$ cat config.mk
export PLATFORM = ihp-sg13g2
export DESIGN_NAME = pipe_fetch_unit
export DESIGN_NICKNAME = d
export VERILOG_FILES = /design/src/rtl/pipe_fetch_unit.sv
export SDC_FILE = /design/constraint.sdc
export NUM_CORES = 1
export LEC_CHECK = 0
export BUFFER_PORTS_ARGS = -buffer_cell sg13g2_buf_2
export CORE_AREA = 24 24 210 213
export CTS_CLUSTER_SIZE = 7
export DETAILED_ROUTE_END_ITERATION = 10
export DIE_AREA = 0 0 234 237
export GPL_TIMING_DRIVEN = 1
export PLACE_DENSITY = 0.61
export SETUP_SLACK_MARGIN = 0.3
export SLEW_MARGIN = 20
export SYNTH_ARGS = -nofsm -noshare
export SYNTH_HDL_FRONTEND = slang
export SYNTH_SLANG_ARGS = --single-unit
$ cat constraint.sdc
create_clock -name clk -period 1.46 [get_ports clk]
set_input_delay 0.073 -clock clk [delete_from_list [all_inputs] [get_ports clk]]
set_output_delay 0.073 -clock clk [all_outputs]
set_load 0.02 [all_outputs]
$ cat src/rtl/pipe_fetch_unit.sv
// ============================================================================
// Module  : pipe_fetch_unit
// Purpose : Instruction-fetch stage driving the IF/ID register, with a
//           one-entry hold buffer for stalls and EX-stage redirects.
// Revision: 1.0  initial release
// ============================================================================
`default_nettype none

module pipe_fetch_unit #(
    parameter logic [31:0] RESET_PC = 32'h0000_0000,
    parameter int          CNT_W    = 32
) (
    input  logic              clk,
    input  logic              clrn,
    input  logic              stall,
    input  logic              redirect,
    input  logic [31:0]       redirect_pc,
    output logic              imem_req,
    output logic [31:0]       imem_addr,
    input  logic              imem_ready,
    input  logic [31:0]       imem_rdata,
    output logic [31:0]       newInst,
    output logic [31:0]       pc4,
    output logic              wir,
    output logic [31:0]       fetch_pc,
    output logic [CNT_W-1:0]  fetch_count
);

    localparam logic [1:0] c_st_idle = 2'd0;
    localparam logic [1:0] c_st_req  = 2'd1;
    localparam logic [1:0] c_st_hold = 2'd2;

    logic [1:0]       state_q, state_d;
    logic [31:0]      pc_q, pc_d;
    logic [31:0]      hbuf_q, hbuf_d;
    logic [CNT_W-1:0] count_q, count_d;

    logic             w_in_req;
    logic             w_in_hold;
    logic [31:0]      w_pc_plus4;
    logic [31:0]      w_target;
    logic             unused_ok;

    assign w_in_req   = (state_q == c_st_req);
    assign w_in_hold  = (state_q == c_st_hold);
    assign w_pc_plus4 = pc_q + 32'd4;
    assign w_target   = {redirect_pc[31:2], 2'b00};
    assign unused_ok  = &{1'b0, redirect_pc[1:0]};

    // Outputs are purely combinational so a ready memory hands its word to
    // IF/ID in the same cycle the address is issued.
    always_comb begin
        imem_req    = w_in_req;
        imem_addr   = pc_q;
        fetch_pc    = pc_q;
        pc4         = w_pc_plus4;
        fetch_count = count_q;
        wir         = ((w_in_req & imem_ready) | w_in_hold) & ~stall & ~redirect;
        if (w_in_req && imem_ready) begin
            newInst = imem_rdata;
        end else if (w_in_hold) begin
            newInst = hbuf_q;
        end else begin
            newInst = 32'd0;
        end
    end

    always_comb begin
        state_d = state_q;
        pc_d    = pc_q;
        hbuf_d  = hbuf_q;
        count_d = count_q + {{(CNT_W-1){1'b0}}, wir};
        case (state_q)
            c_st_idle: begin
                state_d = c_st_req;
            end
            c_st_req: begin
                if (redirect) begin
                    pc_d    = w_target;
                    state_d = c_st_req;
                end else if (imem_ready && !stall) begin
                    pc_d    = w_pc_plus4;
                end else if (imem_ready) begin
                    hbuf_d  = imem_rdata;
                    state_d = c_st_hold;
                end
            end
            c_st_hold: begin
                if (redirect) begin
                    pc_d    = w_target;
                    state_d = c_st_req;
                end else if (!stall) begin
                    pc_d    = w_pc_plus4;
                    state_d = c_st_req;
                end
            end
            default: begin
                state_d = c_st_idle;
            end
        endcase
    end

    always_ff @(posedge clk or negedge clrn) begin
        if (!clrn) begin
            state_q <= c_st_idle;
            pc_q    <= RESET_PC;
            hbuf_q  <= 32'd0;
            count_q <= '0;
        end else begin
            state_q <= state_d;
            pc_q    <= pc_d;
            hbuf_q  <= hbuf_d;
            count_q <= count_d;
        end
    end

endmodule

`default_nettype wire

==> results of run 1 <==
cells in the final DEF (no fill, tap or decap), types with 4 or more instances in the layout:
cell type | synthesis | final
buf_4 | 6 | 5
or2_1 | 4 | 4
buf_2 | 9 | 230
xnor2_1 | 43 | 43
tielo | 1 | 6
or4_1 | 7 | 6
nor2_1 | 30 | 23
buf_8 | 7 | 65
dfrbpq_1 | 96 | 69
a22oi_1 | 49 | 49
xor2_1 | 17 | 17
buf_1 | 62 | 134
and2_1 | 7 | 4
nor3_2 | 6 | 16
o21ai_1 | 17 | 17
buf_16 | 0 | 25
a21oi_1 | 9 | 8
nor4_2 | 1 | 15
dlygate4sd3_1 | 0 | 58
nand4_1 | 20 | 20
inv_1 | 54 | 49
nand2_2 | 1 | 16
mux2_1 | 43 | 43
inv_2 | 1 | 6
nor4_1 | 18 | 4
nor3_1 | 14 | 4
nor2_2 | 0 | 7
a221oi_1 | 4 | 4
nand2_1 | 27 | 12
nand3_1 | 30 | 30
and4_1 | 8 | 7
dfrbpq_2 | 0 | 27
synth_stat cells (5+ instances only):
cell type / n
a22oi_1: 49
nand4_1: 20
nor2b_1: 5
nand2_1: 27
nor4_1: 18
buf_8: 7
o21ai_1: 17
and3_1: 5
inv_1: 54
buf_4: 6
and4_1: 8
dfrbpq_1: 96
nor3_2: 6
and2_1: 7
nor3_1: 14
buf_2: 9
mux2_1: 43
buf_1: 62
a21oi_1: 9
nand3_1: 30
nor2_1: 30
xor2_1: 17
xnor2_1: 43
or4_1: 7
registers in the layout, summed over array words and instances, names as in the netlist:
register,flops
fetch_count,32
fetch_pc,30
hbuf_q,32
state_q,2
area by class of cell:
type                    instances  area [sq um]
clock buffers                  32           858
flip-flops and latches         96          4750
repair buffers                485          5890
fillers                      1931         17900
inverters                      55           310
tie cells                       6          43.5
multi-input cells             374          4700
metrics by stage:
stage | utilization [%] | instances | cell area (sq um)
6_report | 48.1 | 1048 | 16600
5_1_grt | 48.1 | 1048 | 16600
4_1_cts | 46.1 | 1020 | 15900
3_5_place_dp | 35.7 | 844 | 12300
3_3_place_gp | 35.7 | 844 | 12300
2_1_floorplan | - | 615 | 10400
metal layers:
metal   vias to the layer above  share of wire [%]
Metal2                     2833                 56
Metal4                        0                3.0
Metal1                     3023                  -
Metal5                        -                  0
Metal3                      161                 41
worst register-to-register path: cells and delay by family (launching register included):
kind,cells,stage delay [ns]
AND/OR/NAND/NOR,5,0.64
flip-flops,1,0.18
buffers and inverters,8,0.66
timing repair:
item,4_1_cts,5_1_grt
hold buffers,58,0
endpoints found under the setup margin,109,144
hold endpoints to repair,58,0
gates cloned,0,0
gates resized for setup,139,75
pin swaps,66,51
setup buffers,86,28
logic make-up after synthesis:
group / Yosys count
AO/OA/AOI/OAI: 83
XOR/XNOR: 60
buffers and inverters: 139
flip-flops: 96
multiplexers: 43
other: 1
AND/OR/NAND/NOR: 188
final timing paths:
| kind | from | end | slack [ns] |
|---|---|---|---|
| min reg2reg | fetch_count[31] | fetch_count[31] | 0.27 |
| max in group asynchronous | clrn | hbuf_q[25] | 0.94 |
| min | redirect_pc[28] | fetch_pc[28] | 0.02 |
| min in group asynchronous | clrn | fetch_count[5] | 0.21 |
| max reg2reg | fetch_pc[12] | fetch_pc[28] | -0.14 |
| max | fetch_pc[12] | fetch_pc[28] | -0.14 |
power breakdown:
group | total, uW | internal (uW) | switching (uW)
registers | 4500 | 4220 | 280
clock network | 2630 | 1760 | 876
logic | 3060 | 1430 | 1630
==> results by group, run 1 <==
Status
  – Outcome: complete, but fails checks
  – Failing checks: fanout limit, setup timing

Clocking
  – # H-tree levels: 4
  – CTS tree: done
  – CTS buffer count: 17
  – Maximum root-to-sink buffer count: 2
  – Worst skew pair latency: 0.30 ns
  – Root buffer cell: buf_8
  – Clock sink total: 96
  – Worst-path clk slew: 0.03 ns

Placed design
  – IO Port Bufs: 222
  – Place WS: 0.0304 ns
  – Routability cong.: 0.556
  – Hpwl dp: 23000 um

Finish
  – Antenna diode count: 0
  – Proportion of layout cells with a drive suffix above 1: between 40% and 50%
  – Layout Nets: between 1000 and 1500
  – Synth-to-Final Area Change: 62.9%

Die
  – Core Region: 34400 sq um
  – Row count: 49
  – I/O pin count: 231
  – Starting Density: about 30%
  – Die area: 55500 sq um
  – Die Width: 234 um
  – Tap Count: 0
  – Chip Height: 237 um

Yosys
  – Synth warnings: 1
  – Cell taking the most area after synthesis: dfrbpq_1
  – Post-synth top area share: ~46%
  – Yosys cell types: 34
  – Sequential fraction of the synthesis area: 46.3%
  – Synthesized netlist cell count: between 600 and 700
  – Simple-Gate Fraction of Synth Area: 18.1%
  – Top area cells in the synthesized netlist: dfrbpq_1 46%, mux2_1 7.7%, xnor2_1 6.1%
  – FF+latch count, synth: 96
  – Syn Area/Cell: 16.7 sq um
  – Mux contribution to synthesized area: 7.68%
  – Largest family of logic cells by synthesized area: simple AND/OR/NAND/NOR gates
  – Top FF cell, synth: dfrbpq_1
  – Xor/xnor cell area share of the yosys netlist: 8.57%
  – Post-Syn Area: 10200 sq um
  – Compound-cell area share of the yosys netlist: 8.64%

Hold path
  – Hold path cells: 3
  – Worst min path class: in2reg

Power and ir drop
  – Peak supply drop: 13300 uV
  – Leakage: 1.28 uW
  – PwrDens: about 620 nW/um^2
  – Pwr Total: 10200 uW

GRT
  – Vias in the first global route: 6033
  – GRT Residual Overflow: 0
  – Pin count of the biggest net entering global routing: 17
  – Metal2 Use GR: 19.8%
  – Busiest grt layer: Metal2
  – GR Util Metal3: 10.9%
  – Global-route wire length before repair: ~46000 um
  – GRT Metal4 Usage: less than 1%
  – GRT Total Usage: 7.46%
  – Initial antenna violation count: 0

STA
  – Setup ws final: -0.138 ns
  – Final Hold Violating Endpoints: 0
  – Slew Viols, Final: 0
  – Setup-failing EPs final: 20
  – Setup Skew: 0.00505 ns
  – Worst hold slack: 0.0171 ns
  – Setup TNS: -1.38 ns
  – Slew HR: between 90% and 100%
  – Worst slew pin tran: 0.239 ns
  – Crit path time final: 1.60 ns
  – Fmax: ~630 MHz
  – RSZ-0062 raised after global routing: yes
  – Pins over their fanout limit: 1
  – Period utilization: 109%

Worst setup path
  – Reg2Reg Depth: 13
  – Critical path depth: 13
  – Arrival @ worst endpoint: 1.78 ns
  – Cells along the critical path: nand4_1 > buf_2 > buf_2 > nor4_2 > nand4_1 > buf_1 > buf_1 > buf_1 > buf_2 > buf_1 > buf_1 > or4_1 > nand4_1
  – Slowest CP cell: dfrbpq_2
  – CP max stage delay: 0.18 ns
  – CP Buf/Inv Count: 8
  – Worst setup SP type: flop
  – Crit path max fanout: 3
  – Cell family with most CP delay: buffers and inverters
  – Endpoint class of the critical path: flop
  – CP required: 1.64 ns
  – Type of the worst setup path: reg2reg
  – CP most frequent cell: buf_1

Detailed routing
  – DR pass1 iterations: 4
  – Drt total wl: 32400 um
  – WL Metal2: 18300 um
  – Vias: around 6000
  – Antenna Nets Post-Route: 0
  – DR vias/cell: between 5 and 6
  – Drc violations: 0
  – Wire per inst: 30.9 um
  – WL Metal3: 13200 um
  – Metal4 routed WL: 987 um
  – First DRT Iteration DRCs: between 300 and 400

Run
  – Maxcap violations: 0
(Power assumes the default switching activity.)
==> run 2, diff against run 1 <==
PLACE_DENSITY = 0.59   (was 0.61)
clock period = 1.8 ns   (was 1.46 ns; I/O delays follow)
==> run 2 against run 1 <==
The run ends with fanout limit unresolved; worst setup slack improved by 0.28 ns; non-clock buffer count fell by 63; die area did not move; highest routed layer unchanged; global-route usage fell by 0.51 points; combinational power fell by 30%; hold slack improved by 0.0076 ns; flip-flop and latch count did not move; utilization fell by 5.9 points; design area fell by 12%; critical path depth fell by 7; clock skew fell by 0.0016 ns; sequential power fell by 19%.
==> results by group, run 2 (same netlist as run 1, synthesis figures left out) <==
Status
  – Outcome: complete, but fails checks
  – Failing checks: fanout limit

STA
  – Crit path time final: 1.66 ns
  – Pins over their fanout limit: 1 (unchanged)
  – RSZ-0062 raised after global routing: yes
  – Setup TNS: 0 ns (+1.38 ns)
  – Worst slew pin tran: 0.469 ns (+0.230 ns)
  – Fmax: about 600 MHz
  – Slew Viols, Final: 0 (unchanged)
  – Worst hold slack: 0.0247 ns (+0.00761 ns)
  – Setup Skew: 0.00344 ns (-0.00161 ns)
  – Slew HR: 81.3% (-9.2 points)
  – Period utilization: 92.4%
  – Setup-failing EPs final: 0 (-100%)
  – Final Hold Violating Endpoints: 0 (unchanged)

Hold path
  – Hold_sp: imem_rdata[0]
  – Hold path cells: 2 (-1)
  – Worst Hold End: hbuf_q[0]
  – Worst min path class: in2reg

Worst setup path
  – Reg2reg start: fetch_pc[9]
  – Worst setup SP type: flop
  – Type of the worst setup path: reg2out
  – Worst r2r dst: fetch_pc[22]
  – Endpoint class of the critical path: output port
  – Worst reg2reg setup slack: 0.24 ns (+0.38 ns)
  – CP required: 1.71 ns (+0.07 ns)
  – Reg2Reg Depth: 11 (-2)
  – Crit path max fanout: 5 (+2)
  – Arrival @ worst endpoint: 1.57 ns (-0.21 ns)

Power and ir drop
  – PwrDens: 536 nW/um^2 (-13%)
  – Switching fraction of total power: 27.0% (-0.40 points)
  – Clock power share: 25.5% (-0.3 points)
  – Part of the power in registers: 47.0% (+2.9 points)
  – Peak supply drop: 15700 uV (+18%)
  – P_sw: 2100 uW (-25%)
  – Int Pwr: 5690 uW (-23%)
  – Pwr Total: 7780 uW (-24%)
  – Leakage: 1.34 uW (+5.0%)
  – Combinational fraction of design power: 27.5% (-2.5 points)

GRT
  – GRT Residual Overflow: 0 (unchanged)
  – GRT Total Usage: 6.95% (-0.51 points)
  – Pin count of the biggest net entering global routing: 17 (unchanged)
  – Initial antenna violation count: 0 (unchanged)
  – Vias in the first global route: 5718 (-5.2%)
  – Global-route wire length before repair: 42500 um (-8.0%)

Finish
  – Filler cells: 2115 (+9.5%)
  – Proportion of layout cells with a drive suffix above 1: 33.0% (-7.6 points)
  – Synth-to-Final Area Change: 42.8%
  – Layout Nets: 1041 (-5.7%)
  – Leading cell type in the layout, fill and taps excluded: buf_2
  – Final instance area: 14500 sq um (-12%)
  – Non-Filler Instances: 970 (-7.4%)
  – Antenna diode count: 0 (unchanged)
  – Most frequent cells in the layout: 239 x buf_2, 110 x buf_1, 78 x dfrbpq_1

Clocking
  – Root buffer cell: buf_8
  – CTS buffer count: 17 (unchanged)
  – Worst skew pair latency: 0.30 ns (about the same)
  – CTS tree: done
  – Worst-path clk slew: 0.03 ns (about the same)
  – Clock sink total: 96 (unchanged)
  – # H-tree levels: 4 (unchanged)
  – Maximum root-to-sink buffer count: 2 (unchanged)

Detailed routing
  – Drt total wl: 29800 um (-8.2%)
  – DR pass1 iterations: 4 (unchanged)
  – Wire per inst: 30.7 um (-0.80%)
  – Drc violations: 0 (unchanged)
  – Antenna Nets Post-Route: 0 (unchanged)
  – DR vias/cell: 5.69 (-0.86%)
  – Vias: 5521 (-8.2%)
  – First DRT Iteration DRCs: 319 (-12%)

Placed design
  – Hpwl dp: 22900 um (-0.25%)
  – Placed Cells: 832 (-1.4%)
  – Routability cong.: 0.580 (+4.3%)
  – IO Port Bufs: 222 (unchanged)
  – Placed Area: 12000 sq um (-2.1%)

Run
  – Maxcap violations: 0 (unchanged)

Die
  – Row count: 49 (unchanged)
  – Die Width: 234 um (unchanged)
  – Core Region: 34400 sq um (unchanged)
  – I/O pin count: 231 (unchanged)
  – Starting Density: 29.5% (unchanged)
  – Chip Height: 237 um (unchanged)
  – Die area: 55500 sq um (unchanged)
  – Tap Count: 0 (unchanged)
-- run 2: through the flow --
step                worst slack (ns)  utilization, %
finish                         0.137            42.2
global route                  0.0450            42.2
CTS                            0.158            41.1
detailed placement             0.178            34.9
global placement               0.188            34.9
floorplan                      0.331               -
-- run 2: final cells by class --
type	count	area [sq um]	share of cell area [%]
sequential	96	4740	32.6
tie	6	43.5	0.300
clock buffer	17	749	5.16
timing repair buffer	422	4210	29.0
inverter	55	301	2.07
multi-input combinational	374	4480	30.8
-- run 2: power groups by stage --
stage | combinational (uW) | sequential (uW) | clock [uW]
floorplan | 1150 | 3710 | 0
global placement | 1910 | 3660 | 0
detailed placement | 1920 | 3660 | 0
CTS | 2110 | 3660 | 2020
global route | 2320 | 3700 | 2110
finish | 2140 | 3660 | 1980
-- run 2: how the worst max path moves through the flow --
stage / startpoint / to / slack, ns
after global routing: fetch_pc[9] / pc4[19] / 0.04
after detailed placement: fetch_pc[9] / fetch_pc[26] / 0.18
after CTS: fetch_pc[4] / pc4[19] / 0.16
after floorplan: fetch_pc[11] / fetch_pc[26] / 0.33
after global placement: fetch_pc[9] / fetch_pc[26] / 0.19
final: fetch_pc[9] / pc4[19] / 0.14
-- run 2: timing repair --
item | in CTS | in global routing
hold buffers | 56 | 0
setup buffers | 36 | 29
pin swaps | 25 | 30
endpoints found under the hold margin | 56 | 0
endpoints found under the setup margin | 57 | 97
gates resized for setup | 46 | 27
-- run 2: worst max-delay path, stage by stage (launching register included) --
cell and delay, ns:
dfrbpq_2 0.20, nand4_1 0.14, buf_2 0.13, nor4_2 0.24, nand4_1 0.23, xnor2_1 0.18, buf_2 0.15
-- run 2: metal layers --
metal	part of all wire (%)	routed length, um	up-vias	GRT usage [%]
Metal4	2.3	670	0	0.0479
Metal3	46	13800	103	11.5
Metal2	51	15300	2545	16.8
Metal1	-	-	2873	-
Metal5	0	0	-	0
